**src/rtl/keypad_scanner.sv**
```systemverilog
// Column-scanning keypad front end: synchronizes the row lines, walks a one-hot
// column drive and freezes on a pressed column until every row is released.
module keypad_scanner #(
    parameter logic [3:0] SCAN_DIV = 4'd8
) (
    input  logic       clk,
    input  logic       reset,
    input  logic [3:0] rows,
    output logic [3:0] cols,
    output logic [7:0] rcBits,
    output logic       holding
);

    typedef enum logic [0:0] {
        ST_SCAN = 1'b0,
        ST_HOLD = 1'b1
    } state_t;

    state_t     r_state;
    state_t     w_state_nxt;
    logic [3:0] r_rows_s1;
    logic [3:0] r_rows_s2;
    logic [3:0] r_cnt;
    logic [3:0] r_cols;
    logic [3:0] w_cols_nxt;
    logic [7:0] r_rcbits;
    logic       w_tick;
    logic       w_row_act;

    assign w_tick    = (r_cnt == (SCAN_DIV - 4'd1));
    assign w_row_act = (r_rows_s2 != 4'd0);
    assign cols      = r_cols;
    assign rcBits    = r_rcbits;

    // Two-flop synchronizer for the asynchronous row lines
    always_ff @(posedge clk) begin
        if (!reset) begin
            r_rows_s1 <= 4'd0;
            r_rows_s2 <= 4'd0;
        end else begin
            r_rows_s1 <= rows;
            r_rows_s2 <= r_rows_s1;
        end
    end

    // Free-running dwell counter; it never stalls, even while holding
    always_ff @(posedge clk) begin
        if (!reset) begin
            r_cnt <= 4'd0;
        end else if (w_tick) begin
            r_cnt <= 4'd0;
        end else begin
            r_cnt <= r_cnt + 4'd1;
        end
    end

    // State register together with the column drive and the evaluator sample
    always_ff @(posedge clk) begin
        if (!reset) begin
            r_state  <= ST_SCAN;
            r_cols   <= 4'b0001;
            r_rcbits <= 8'h00;
        end else begin
            r_state <= w_state_nxt;
            r_cols  <= w_cols_nxt;
            if (w_tick) begin
                // sample uses the column as it was before this tick's rotation
                r_rcbits <= {r_rows_s2, r_cols};
            end else begin
                r_rcbits <= r_rcbits;
            end
        end
    end

    // Next-state and next-column decision, evaluated only on a dwell tick
    always_comb begin
        w_state_nxt = r_state;
        w_cols_nxt  = r_cols;
        if (w_tick) begin
            case (r_state)
                ST_SCAN: begin
                    if (w_row_act) begin
                        w_state_nxt = ST_HOLD;
                    end else begin
                        w_cols_nxt = {r_cols[2:0], r_cols[3]};
                    end
                end
                ST_HOLD: begin
                    if (w_row_act) begin
                        w_state_nxt = ST_HOLD;
                    end else begin
                        w_state_nxt = ST_SCAN;
                    end
                end
                default: begin
                    w_state_nxt = ST_SCAN;
                    w_cols_nxt  = 4'b0001;
                end
            endcase
        end else begin
            w_state_nxt = r_state;
            w_cols_nxt  = r_cols;
        end
    end

    // Output decode straight from the state register
    always_comb begin
        holding = (r_state == ST_HOLD);
    end

endmodule

```
**config.mk**
```make
export PLATFORM = ihp-sg13g2
export DESIGN_NAME = keypad_scanner
export DESIGN_NICKNAME = d
export VERILOG_FILES = /design/src/rtl/keypad_scanner.sv
export SDC_FILE = /design/constraint.sdc
export NUM_CORES = 1
export LEC_CHECK = 0
export CORE_MARGIN = 20
export CORE_UTILIZATION = 45
export CTS_CLUSTER_SIZE = 6
export DETAILED_ROUTE_END_ITERATION = 8
export DONT_BUFFER_PORTS = 1
export GPL_TIMING_DRIVEN = 0
export SETUP_SLACK_MARGIN = 0.4
export SYNTH_ARGS = -nofsm -noshare
export SYNTH_HDL_FRONTEND = slang
export SYNTH_SLANG_ARGS = --single-unit
```
**constraint.sdc**
```tcl
create_clock -name clk -period 1.6 [get_ports clk]
set_input_delay 0.16 -clock clk [delete_from_list [all_inputs] [get_ports clk]]
set_output_delay 0.16 -clock clk [all_outputs]
set_load 0.005 [all_outputs]
```
**ihp-sg13g2_excerpts/config.mk**
```make
# From ihp-sg13g2/config.mk (excerpt)
# A value set with ?= is a default, which the design's own settings replace.
export DONT_USE_CELLS += \
sg13g2_lgcp_1 \
sg13g2_sighold \
sg13g2_slgcp_1 \
sg13g2_dfrbp_2
export IO_PLACER_V ?= Metal2
export IO_PLACER_H ?= Metal3
export CORE_MARGIN ?= 17.5
export PLACE_DENSITY ?= 0.65
export MIN_ROUTING_LAYER    ?= Metal2
export MAX_ROUTING_LAYER    ?= Metal5
```
**ihp-sg13g2_excerpts/tech.lef**
```lef
# From ihp-sg13g2/lef/sg13g2_tech.lef (excerpt)
LAYER Metal2
  TYPE ROUTING ;
  DIRECTION VERTICAL ;
  PITCH 0.48 ;
  WIDTH 0.20 ;
END Metal2
LAYER Metal3
  TYPE ROUTING ;
  DIRECTION HORIZONTAL ;
  PITCH 0.42 ;
  WIDTH 0.20 ;
END Metal3
LAYER Metal4
  TYPE ROUTING ;
  DIRECTION VERTICAL ;
  PITCH 0.48 ;
  WIDTH 0.20 ;
END Metal4
LAYER Metal5
  TYPE ROUTING ;
  DIRECTION HORIZONTAL ;
  PITCH 0.42 ;
  WIDTH 0.20 ;
END Metal5
# From ihp-sg13g2/lef/sg13g2_stdcell.lef (excerpt)
SITE CoreSite
  CLASS CORE ;
  SIZE 0.48 BY 3.78 ;
END CoreSite
```
**ihp-sg13g2_excerpts/setRC.tcl**
```tcl
# From ihp-sg13g2/setRC.tcl (excerpt)
# kohm/um and pF/um, for estimates until the routed wires are extracted.
set_layer_rc -layer Metal2 -resistance 2.53519E-03 -capacitance 1.69121E-04
set_layer_rc -layer Metal3 -resistance 1.54329E-03 -capacitance 1.82832E-04
set_layer_rc -layer Metal4 -resistance 6.31424E-04 -capacitance 1.66454E-04
set_layer_rc -layer Metal5 -resistance 6.84051E-04 -capacitance 8.57431E-05
set_wire_rc -signal -resistance 2.07259E-03 -capacitance 1.73072E-04
set_wire_rc -clock -resistance 2.48603E-03 -capacitance 1.44812E-04
```
**ihp-sg13g2_excerpts/cells.lib**
```liberty
/* Parts of the Liberty data used for synthesis and timing (excerpt, values as in the source). It
   holds, for a selection of cell families, the type with the most total area after synthesis of run
   1. Some cells of the worst setup path after layout of run 1 are included. Some of that path's
   arcs have their delay table, with only the index points near the path's slews and loads.
   Everything else is left out. */
/* ihp-sg13g2/lib/sg13g2_stdcell_typ_1p20V_25C.lib */
library (sg13g2_stdcell_typ_1p20V_25C) {
  delay_model : table_lookup;
  capacitive_load_unit (1,pf);
  leakage_power_unit : "1pW";
  time_unit : "1ns";
  voltage_unit : "1V";
  nom_temperature : 25;
  nom_voltage : 1.2;
  operating_conditions (sg13g2_stdcell_typ_1p20V_25C) {
    process : 1;
    temperature : 25;
    voltage : 1.2;
  }
  lu_table_template (TIMING_DELAY_7x7ds1) {
    variable_1 : input_net_transition;
    variable_2 : total_output_net_capacitance;
  }
  cell (sg13g2_a21oi_1) {
    area : 9.072;
    cell_leakage_power : 114.477;
    pin (Y) {
      direction : "output";
      function : "!((A1*A2)+B1)";
      max_capacitance : 0.3;
      timing () {
        related_pin : "A2";
        timing_sense : negative_unate;
        timing_type : combinational;
        cell_fall (TIMING_DELAY_7x7ds1) {
          index_1 ("0.0186, 0.0966, 0.174");
          index_2 ("0.001, 0.0234, 0.039");
          values ( \
            "0.0437264, 0.138243, 0.202253", \
            "0.0725252, 0.175583, 0.240124", \
            "0.0914559, 0.207923, 0.275062" \
          );
        }
      }
    }
    pin (A1) {
      direction : "input";
      capacitance : 0.00301392;
    }
    pin (A2) {
      direction : "input";
      capacitance : 0.00304949;
    }
    pin (B1) {
      direction : "input";
      capacitance : 0.00287829;
    }
  }
  cell (sg13g2_and2_1) {
    area : 9.072;
    cell_leakage_power : 137.61;
    pin (X) {
      direction : "output";
      function : "(A*B)";
      max_capacitance : 0.3;
    }
    pin (A) {
      direction : "input";
      capacitance : 0.00254256;
    }
    pin (B) {
      direction : "input";
      capacitance : 0.00253612;
    }
  }
  cell (sg13g2_buf_1) {
    area : 7.2576;
    pin (X) {
      direction : "output";
      function : "A";
      max_capacitance : 0.3;
      timing () {
        related_pin : "A";
        timing_sense : positive_unate;
        timing_type : combinational;
        cell_fall (TIMING_DELAY_7x7ds1) {
          index_1 ("0.0186, 0.0966, 0.174");
          index_2 ("0.001, 0.0234, 0.039, 0.0648");
          values ( \
            "0.0526983, 0.107891, 0.142774, 0.200168", \
            "0.0854813, 0.142136, 0.177085, 0.234525", \
            "0.105421, 0.163464, 0.198522, 0.256115" \
          );
        }
      }
    }
    pin (A) {
      direction : "input";
      capacitance : 0.00226339;
    }
  }
  cell (sg13g2_dfrbpq_1) {
    area : 48.9888;
    cell_leakage_power : 510.516;
    pin (Q) {
      direction : "output";
      function : "IQ";
      max_capacitance : 0.3;
      timing () {
        related_pin : "CLK";
        timing_sense : non_unate;
        timing_type : rising_edge;
        cell_rise (TIMING_DELAY_7x7ds1) {
          index_1 ("0.0186, 0.0966");
          index_2 ("0.001, 0.0234");
          values ( \
            "0.156312, 0.221556", \
            "0.193883, 0.259702" \
          );
        }
      }
    }
    pin (CLK) {
      direction : "input";
      capacitance : 0.00276968;
    }
    pin (D) {
      direction : "input";
      capacitance : 0.00141962;
    }
    pin (RESET_B) {
      direction : "input";
      capacitance : 0.00508666;
    }
    ff (IQ,IQN) {
      clear : "RESET_B'";
      clocked_on : "CLK";
      next_state : "D";
    }
  }
  cell (sg13g2_nand3_1) {
    area : 9.072;
    pin (Y) {
      direction : "output";
      function : "!(A*B*C)";
      max_capacitance : 0.3;
      timing () {
        related_pin : "A";
        timing_sense : negative_unate;
        timing_type : combinational;
        cell_fall (TIMING_DELAY_7x7ds1) {
          index_1 ("0.0186, 0.0966, 0.174");
          index_2 ("0.001, 0.0234");
          values ( \
            "0.0439296, 0.180243", \
            "0.0694206, 0.217081", \
            "0.0856332, 0.252329" \
          );
        }
      }
    }
    pin (A) {
      direction : "input";
      capacitance : 0.00287977;
    }
    pin (B) {
      direction : "input";
      capacitance : 0.00300949;
    }
    pin (C) {
      direction : "input";
      capacitance : 0.00297917;
    }
  }
  cell (sg13g2_nand3b_1) {
    area : 12.7008;
    cell_leakage_power : 134.524;
    pin (Y) {
      direction : "output";
      function : "!(!A_N*B*C)";
      max_capacitance : 0.3;
    }
    pin (A_N) {
      direction : "input";
      capacitance : 0.00222256;
    }
    pin (B) {
      direction : "input";
      capacitance : 0.00297309;
    }
    pin (C) {
      direction : "input";
      capacitance : 0.00298984;
    }
  }
  cell (sg13g2_o21ai_1) {
    area : 9.072;
    pin (Y) {
      direction : "output";
      function : "!((A1+A2)*B1)";
      max_capacitance : 0.3;
      timing () {
        related_pin : "A2";
        timing_sense : negative_unate;
        timing_type : combinational;
        cell_rise (TIMING_DELAY_7x7ds1) {
          index_1 ("0.0966, 0.174, 0.3294");
          index_2 ("0.001, 0.0234");
          values ( \
            "0.0878974, 0.251992", \
            "0.108542, 0.286795", \
            "0.138326, 0.351492" \
          );
        }
      }
    }
    pin (A1) {
      direction : "input";
      capacitance : 0.00337155;
    }
    pin (A2) {
      direction : "input";
      capacitance : 0.0033406;
    }
    pin (B1) {
      direction : "input";
      capacitance : 0.00320963;
    }
  }
}
```
Cells and area after synthesis of run 1, for the excerpt's cell types.
Instances and area: dfrbpq_1 (number 25, area of all instances 1224.7 um2); nand3b_1 (number 9, area of all instances 114.3 um2); and2_1 (number 12, area of all instances 108.9 um2); a21oi_1 (number 9, area of all instances 81.6 um2); o21ai_1 (number 9, area of all instances 81.6 um2); buf_1 (number 6, area of all instances 43.5 um2); nand3_1 (number 1, area of all instances 9.1 um2); types not in the excerpt (11) (number 18, area of all instances 223.2 um2); all cells (number 89, area of all instances 1887.0 um2).

Worst setup path after layout of run 1, arc by arc. Loads are pin plus wire capacitance. Wire resistance can move a delay away from a plain table lookup.

Kind: reg-to-reg. Clock arrival at the launching flip-flop: 0.1994 ns.

Arc by arc: dfrbpq_1 (pins CLK to Q, edge in and out rise to rise, wire delay to the input 0.0000 ns, slew at the input 0.0744 ns, fanout 5, load 0.0214 pF, arc delay 0.2427 ns, output arrival 0.4421 ns); nand3_1 (pins A to Y, edge in and out rise to fall, wire delay to the input 0.0004 ns, slew at the input 0.0940 ns, fanout 2, load 0.0136 pF, arc delay 0.1510 ns, output arrival 0.5935 ns); buf_1 (pins A to X, edge in and out fall to fall, wire delay to the input 0.0002 ns, slew at the input 0.1378 ns, fanout 3, load 0.0153 pF, arc delay 0.1327 ns, output arrival 0.7264 ns); buf_1 (pins A to X, edge in and out fall to fall, wire delay to the input 0.0001 ns, slew at the input 0.0579 ns, fanout 8, load 0.0414 pF, arc delay 0.1652 ns, output arrival 0.8916 ns); o21ai_1 (pins A2 to Y, edge in and out fall to rise, wire delay to the input 0.0005 ns, slew at the input 0.1330 ns, fanout 1, load 0.0044 pF, arc delay 0.1238 ns, output arrival 1.0158 ns); a21oi_1 (pins A2 to Y, edge in and out rise to fall, wire delay to the input 0.0000 ns, slew at the input 0.0945 ns, fanout 1, load 0.0061 pF, arc delay 0.0951 ns, output arrival 1.1110 ns).

Data arrival time: 1.1110 ns. Required time: 1.6763 ns. Slack: 0.5652 ns.

==> metrics.cfg, run 1 <==
[clocking]
cts_sinks=25
cts_setup_buffers=0
htree_levels=2
cts.clk_slew.worst_paths_ns=0.07
cts_resized=0
cts_hold_buf=0
cts_root_buffer=buf_2
numCtsBuffers=5
clkLatencyLatePin_ns=0.20
clk_path_buf_depth=2
cts_tree=built

[setup_path]
endpoint_kind=flop
worstSetupPathType=reg -> reg
regToRegEndpoint=rcBits[0]
ff2ff_setup_slack_ns=0.57
required_ns=1.68
worst_setup_path_start_kind=flop
reg2reg_depth=5
cp.arrival_ns=1.11
worstPathMaxFanout=8
r2r-start=r_cnt[0]

[floorplanning]
ios=19
rows=16
tap_cells=0
die_h_microns=105
die_x_microns=105
coreArea_sq_mm=0.00389
start_util_pct=48.5
dieArea_sq_mm=0.0110

[run]
drv_cap=0

[synth]
ys_ff_latch=25
netlist.area_leader.share_pct=64.9
yosys.area.top_type=dfrbpq_1
syn-instance-count=89
yosysMostFrequentCell=dfrbpq_1
ys.flop_type=dfrbpq_1
synthTopCellsByArea=dfrbpq_1 65%, nand3b_1 6.1%, and2_1 5.8%, a21oi_1 4.3%, o21ai_1 4.3%
yosysUniqueCellTypes=18
ys_top_cells_by_count=25 x dfrbpq_1, 12 x and2_1, 9 x a21oi_1, 9 x nand3b_1, 9 x o21ai_1
ys_warn_count=1
seq_area_frac_synth_pct=64.9
syn-cell-area_sq_mm=0.00189
postSynthAreaPerCell_sq_um=21.2

[timing]
skew_ns=0.00880
drv_slew=0
slew_headroom_pct=88.2
hold_viol=0
worstMarginPinSlew_ns=0.296
rsz0062_at_grt=no
period_minus_slack_ns=1.03
fin_tns_setup_ns=0
setup_violations=0
drv_fanout=0
min_period_over_period_pct=64.7
fmax_ghz=0.966

[finish]
area_growth_syn_to_layout_pct=14.8
layout.nets=132
layout-drive-gt1-share_pct=4.72
regArea_sq_mm=0.00122
fill_cells=218
multiInputGateArea_sq_um=606
n_antenna_cell=0

[route]
antenna_left=0
wl_metal2_mm=1.46
vias_per_cell=5.42
wl_metal3_mm=1.30
route.metal4.wl_microns=36
num_vias=688
drt_first_pass_iters=2
wire_per_inst_microns=22.0
drtIter0Drc=60
wl_mm=2.80
drc=0

[pwr]
power_mw=1.07
power.density_mw_per_mm2=496
ir_drop_uv=6210
p_leak_nw=113

[place]
io_buffers=0
gp_congestion=0.499
dp_hpwl_mm=2.28

[min_path]
hold_path.class=in -> reg
holdPathStages=1
whs_endpoint=r_rows_s1[3]
min_from=rows[3]

[outcome]
status=complete, no violations

[global_route]
grt_use_metal2_pct=9.90
top_usage_layer=Metal2
grt_max_degree=9
grt_util_all_layers_pct=4.00
antenna_found_initial=0
grt_overflow=0
grt_pass1_wl_mm=4.62
use_metal3_pct=6.54
grtUsagemetal4_pct=0
grt_pass1_vias=737

==> metrics by stage <==
| step | cells | util (%) | instance area, sq um | setup WS (ns) | hold WS, ns |
|---|---|---|---|---|---|
| after floorplan | 113 | - | 2060 | 0.706 | 0.249 |
| after global placement | 113 | 53.0 | 2060 | 0.617 | 0.252 |
| after detailed placement | 119 | 54.1 | 2100 | 0.575 | 0.252 |
| after CTS | 127 | 55.7 | 2170 | 0.559 | 0.0307 |
| after global routing | 127 | 55.7 | 2170 | 0.461 | 0.00221 |
| final | 127 | 55.7 | 2170 | 0.565 | 0.0404 |
==> state kept, by name, indices dropped and copies added (netlist names) <==
signal / flops
r_rows_s2: 4
r_cnt: 4
r_rows_s1: 4
holding: 1
cols: 4
rcBits: 8
==> layout make-up <==
cell class	count	share of cell area (%)
Buffer	6	2.01
Timing Repair Buffer	6	2.01
Sequential cell	25	56.5
Tie cell	25	8.38
Clock buffer	5	2.09
Inverter	1	0.251
Multi-Input combinational cell	56	28.0
Clock inverter	3	0.754
==> kinds of logic (layout without fill, tap and decap cells) <==
kind of cell / Yosys count / after routing / synth area share [%]
AOI/OAI and AO/OA: 18 / 18 / 8.65
buffers and inverters: 7 / 21 / 2.60
DFF: 25 / 25 / 64.9
other: 1 / 25 / 0.385
xor gates and xnor gates: 2 / 2 / 1.54
muxes: 4 / 4 / 3.85
and+or+nand+nor: 32 / 32 / 18.1
==> cell usage in the layout, fill, tap and decap left out, drive strengths merged, types with 2 or more instances in the layout <==
cell type	synthesis	layout
dfrbpq	25	25
and2	12	12
tiehi	1	25
nand3b	9	9
buf	6	17
mux2	4	4
inv	1	4
and3	2	2
o21ai	9	9
a21oi	9	9
nand2b	2	2
nor2	3	3
==> worst max-delay path, stage by stage, from the launching register on <==
cell and delay (ns):
dfrbpq_1 0.24, nand3_1 0.15, buf_1 0.13, buf_1 0.17
o21ai_1 0.12, a21oi_1 0.10
==> power breakdown <==
group / internal, mW / switching [mW] / total [mW]
Combinational: 0.0100 / 0.0166 / 0.0266
Clock: 0.0684 / 0.124 / 0.193
Sequential: 0.850 / 0.00559 / 0.855
==> worst max path at each step <==
stage | endpoint | start | slack, ns
6_report | rcBits[0] | r_cnt[0] | 0.57
5_1_grt | rcBits[0] | r_cnt[0] | 0.46
4_1_cts | cols[1] | r_cnt[0] | 0.56
3_5_place_dp | cols[1] | r_cnt[0] | 0.58
3_3_place_gp | cols[1] | r_rows_s2[1] | 0.62
2_1_floorplan | cols[0] | r_rows_s2[1] | 0.71
==> routing by layer <==
metal | share of wire (%) | vias to the layer above
Metal1 | - | 372
Metal5 | 0 | -
Metal3 | 46 | 8
Metal4 | 1.3 | 0
Metal2 | 52 | 308
No activity file was read; power rests on OpenSTA's default activity.
==> inputs of run 2 (changes only) <==
clock period = 1 ns   (was 1.6 ns; I/O delays follow)
==> metrics.cfg, run 2 (synthesis results as in run 1) <==
[outcome]
status=complete, no violations

[global_route]
grt_util_all_layers_pct=4.05
grt_max_degree=9
grt_pass1_wl_mm=4.66
grt_pass1_vias=734
antenna_found_initial=0
grt_overflow=0

[floorplanning]
start_util_pct=48.5
coreArea_sq_mm=0.00389
rows=16
die_x_microns=105
tap_cells=0
dieArea_sq_mm=0.0110
ios=19
die_h_microns=105

[timing]
drv_slew=0
slew_headroom_pct=93.9
hold_viol=0
rsz0062_at_grt=yes
drv_fanout=0
period_minus_slack_ns=0.931
worstMarginPinSlew_ns=0.153
fin_tns_setup_ns=0
fmax_ghz=1.07
setup_violations=0
min_period_over_period_pct=93.1
skew_ns=0.00567

[clocking]
numCtsBuffers=5
clk_path_buf_depth=2
clkLatencyLatePin_ns=0.21
cts_tree=built
htree_levels=2
cts_root_buffer=buf_2
cts_sinks=25
cts.clk_slew.worst_paths_ns=0.07

[setup_path]
cp.arrival_ns=1.03
worstSetupPathType=reg -> reg
endpoint_kind=flop
required_ns=1.09
worst_setup_path_start_kind=flop
worstPathMaxFanout=4

[min_path]
hold_path.class=in -> reg

[place]
io_buffers=0
dp_hpwl_mm=2.15
gp_congestion=0.500

[route]
drc=0
highest_layer=Metal4
num_vias=708
route.metal4.wl_microns=4
wl_mm=2.89
wl_metal3_mm=1.27
vias_per_cell=4.95
wl_metal2_mm=1.62
wire_per_inst_microns=20.2
drt_first_pass_iters=4
antenna_left=0
drtIter0Drc=30

[finish]
layout-drive-gt1-share_pct=16.1
fin_util_pct=62.4
layout.nets=148
n_antenna_cell=0
final_cell_mix=25 x tiehi, 19 x dfrbpq_1, 12 x and2_1, 12 x buf_1, 11 x buf_2
fill_cells=203
largest_reg_flops=8
area_growth_syn_to_layout_pct=28.7
layout_commonest_cell=tiehi

[run]
drv_cap=0

[pwr]
p_leak_nw=104
power.density_mw_per_mm2=723
ir_drop_uv=2810

-- run 2: layout make-up --
type | count | area (sq um) | share of cell area, %
Buffer | 6 | 65.3 | 2.69
Clock buffer | 5 | 45.4 | 1.87
Inverter | 1 | 5.44 | 0.224
Tie cell | 25 | 181 | 7.47
Sequential cell | 25 | 1240 | 50.9
Timing Repair Buffer | 22 | 269 | 11.1
Multi-Input combinational cell | 56 | 610 | 25.1
Clock inverter | 3 | 16.3 | 0.673
-- run 2: worst paths after layout --
check,cells past startpoint,slack [ns],from,endpoint
max,4,0.07,r_rows_s2[1],cols[2]
min,2,0.07,reset,r_rows_s2[3]
max reg2reg,4,0.07,r_rows_s2[1],cols[2]
min reg2reg,1,0.27,r_rows_s1[3],r_rows_s2[3]
-- run 2: layer usage --
metal	global-route usage, %	vias to the layer above
Metal5	0	-
Metal4	0	0
Metal3	6.47	2
Metal2	10.2	301
Metal1	-	405
-- run 2: metrics by stage --
step | instances | total power, mW | instance area (sq um) | hold WS [ns] | worst slack [ns]
2_1_floorplan | 113 | 1.43 | 2090 | 0.191 | 0.106
3_3_place_gp | 113 | 1.44 | 2090 | 0.192 | 0.0180
3_5_place_dp | 119 | 1.44 | 2130 | 0.194 | 0.0111
4_1_cts | 139 | 1.76 | 2370 | 0.0111 | 0.0259
5_1_grt | 143 | 1.81 | 2430 | 0.0355 | 0.0374
6_report | 143 | 1.76 | 2430 | 0.0675 | 0.0693
-- run 2: critical path, stage by stage (launching register included) --
cell      delay [ns]
dfrbpq_1        0.20
or4_1           0.24
nor4_2          0.09
buf_2           0.13
mux2_1          0.17
-- run 2: power by group --
group / internal (mW) / switching, mW
combinational: 0.0375 / 0.0338
clock: 0.109 / 0.204
sequential: 1.36 / 0.00828
-- run 2: repair_timing --
action	4_1_cts	5_1_grt
setup endpoints to repair	14	18
pin swaps	7	6
setup buffers	8	2
hold buffers	4	2
resized for setup	10	5
hold endpoints to repair	4	1
==> inputs of run 3 (changes only) <==
CORE_MARGIN = not set   (was 20)
==> metrics.cfg, run 3 (synthesis results as in run 1) <==
[floorplanning]
coreArea_sq_mm=0.00389
dieArea_sq_mm=0.00995
tap_cells=0
die_x_microns=99.8
ios=19
die_h_microns=99.8
rows=16
start_util_pct=48.5

[timing]
rsz0062_at_grt=yes
setup_violations=0
min_period_over_period_pct=93.9
drv_fanout=0
worstMarginPinSlew_ns=0.147
fin_hold_ws_ns=0.0572
fin_tns_setup_ns=0
hold_viol=0
fmax_ghz=1.06
drv_slew=0
period_minus_slack_ns=0.939
skew_ns=0.00358
slew_headroom_pct=94.1
fin_ws_ns=0.0606

[clocking]
numCtsBuffers=5
clkLatencyLatePin_ns=0.21
cts.clk_slew.worst_paths_ns=0.07
htree_levels=2
cts_tree=built
cts_root_buffer=buf_2
cts_sinks=25
clk_path_buf_depth=2

[global_route]
grtUsagemetal4_pct=0
grt_max_degree=9
grt_util_all_layers_pct=4.50
grt_overflow=0
use_metal3_pct=7.27
grt_pass1_vias=747
top_usage_layer=Metal2
grt_pass1_wl_mm=4.61
antenna_found_initial=0
grt_use_metal2_pct=11.2

[pwr]
internal-power_mw=1.52
power_mw=1.77
p_sw_share_pct=14.2
p_leak_nw=103
p_seq_share_pct=77.6
power.density_mw_per_mm2=717
p_comb_share_pct=4.6
clkPwrFrac_pct=17.8
netSwitchingPower_mw=0.250
ir_drop_uv=4430

[finish]
multiInputGateArea_sq_um=610
final_cell_area_sq_mm=0.00246
fin_util_pct=63.3
layout-drive-gt1-share_pct=15.9
regArea_sq_mm=0.00123
largest_reg_flops=8
fill_cells=198
fin_cells=145
final_cell_mix=25 x tiehi, 20 x dfrbpq_1, 13 x buf_1
n_antenna_cell=0
area_growth_syn_to_layout_pct=30.5
layout_commonest_cell=tiehi
layout.nets=150

[place]
place_area_sq_mm=0.00213
dp_hpwl_mm=2.13
gp_congestion=0.472
pre_cts_ws_ns=0.00556
dp.cells=119
io_buffers=0

[setup_path]
endpoint_kind=flop
worstSetupPathType=reg -> reg
cp_top_family=simple AND/OR/NAND/NOR gates
worst_setup_path_start_kind=flop
path_buf_inv=1
cp_slowest_cell=or4_1
worstPathMaxFanout=4
required_ns=1.10
cp.arrival_ns=1.04
path_cells=or4_1 -> nor4_2 -> buf_2 -> mux2_1
slowest_delay_ns=0.23

[route]
route.metal4.wl_microns=34
antenna_left=0
vias_per_cell=5.03
num_vias=729
wl_metal3_mm=1.27
wire_per_inst_microns=20.3
drt_first_pass_iters=4
drc=0
wl_mm=2.95
wl_metal2_mm=1.64
drtIter0Drc=26

[min_path]
hold_path.class=in -> reg

[outcome]
status=complete, no violations

[run]
drv_cap=0

==> run 3: cell count changes in the layout (fill, tap and decap cells not counted) <==
| cell | previous run | this run |
|---|---|---|
| dfrbpq_1 | 19 | 20 |
| buf_4 | 0 | 1 |
| buf_2 | 11 | 10 |
| buf_8 | 4 | 5 |
| dfrbpq_2 | 6 | 5 |
| buf_1 | 12 | 13 |
==> run 3: power groups by stage <==
stage                     clock [mW]  sequential, mW  combinational (mW)
final                          0.314            1.37              0.0812
after global placement             0            1.40              0.0385
after floorplan                    0            1.40              0.0342
after CTS                      0.323            1.37              0.0600
after global routing           0.362            1.37              0.0908
after detailed placement           0            1.40              0.0419
==> run 3: worst register-to-register path: cells and delay by family, from the launching register on <==
family	cells	stage delay, ns
AND/OR/NAND/NOR	2	0.33
flip-flops	1	0.20
multiplexers	1	0.17
buffers and inverters	1	0.14
==> run 3: path summary, 6_finish.rpt <==
kind / startpoint / to / slack [ns] / depth (start not counted)
min reg2reg: r_rows_s1[1] / r_rows_s2[1] / 0.27 / 1
min: reset / r_rows_s2[2] / 0.06 / 2
max reg2reg: r_rows_s2[2] / cols[1] / 0.06 / 4
max: r_rows_s2[2] / cols[1] / 0.06 / 4
==> run 3: timing repair <==
action / in CTS / in global routing
gates resized for setup: 10 / 6
endpoints found under the hold margin: 4 / 1
pin swaps: 14 / 9
setup endpoints to repair: 14 / 17
hold buffers: 4 / 2
setup buffers: 7 / 5
==> run 3: layout make-up <==
type | instances | area share (%)
tie cells | 25 | 7.37
plain buffers | 6 | 2.65
repair buffers | 24 | 12.4
multi-input cells | 56 | 24.8
inverters | 1 | 0.221
flip-flops and latches | 25 | 50.1
clock inverters | 3 | 0.663
clock buffers | 5 | 1.84
==> run 3: per-layer routing <==
metal	share of wire, %	up-vias
Metal5	0	-
Metal4	1.2	0
Metal3	43	8
Metal2	56	309
Metal1	-	412
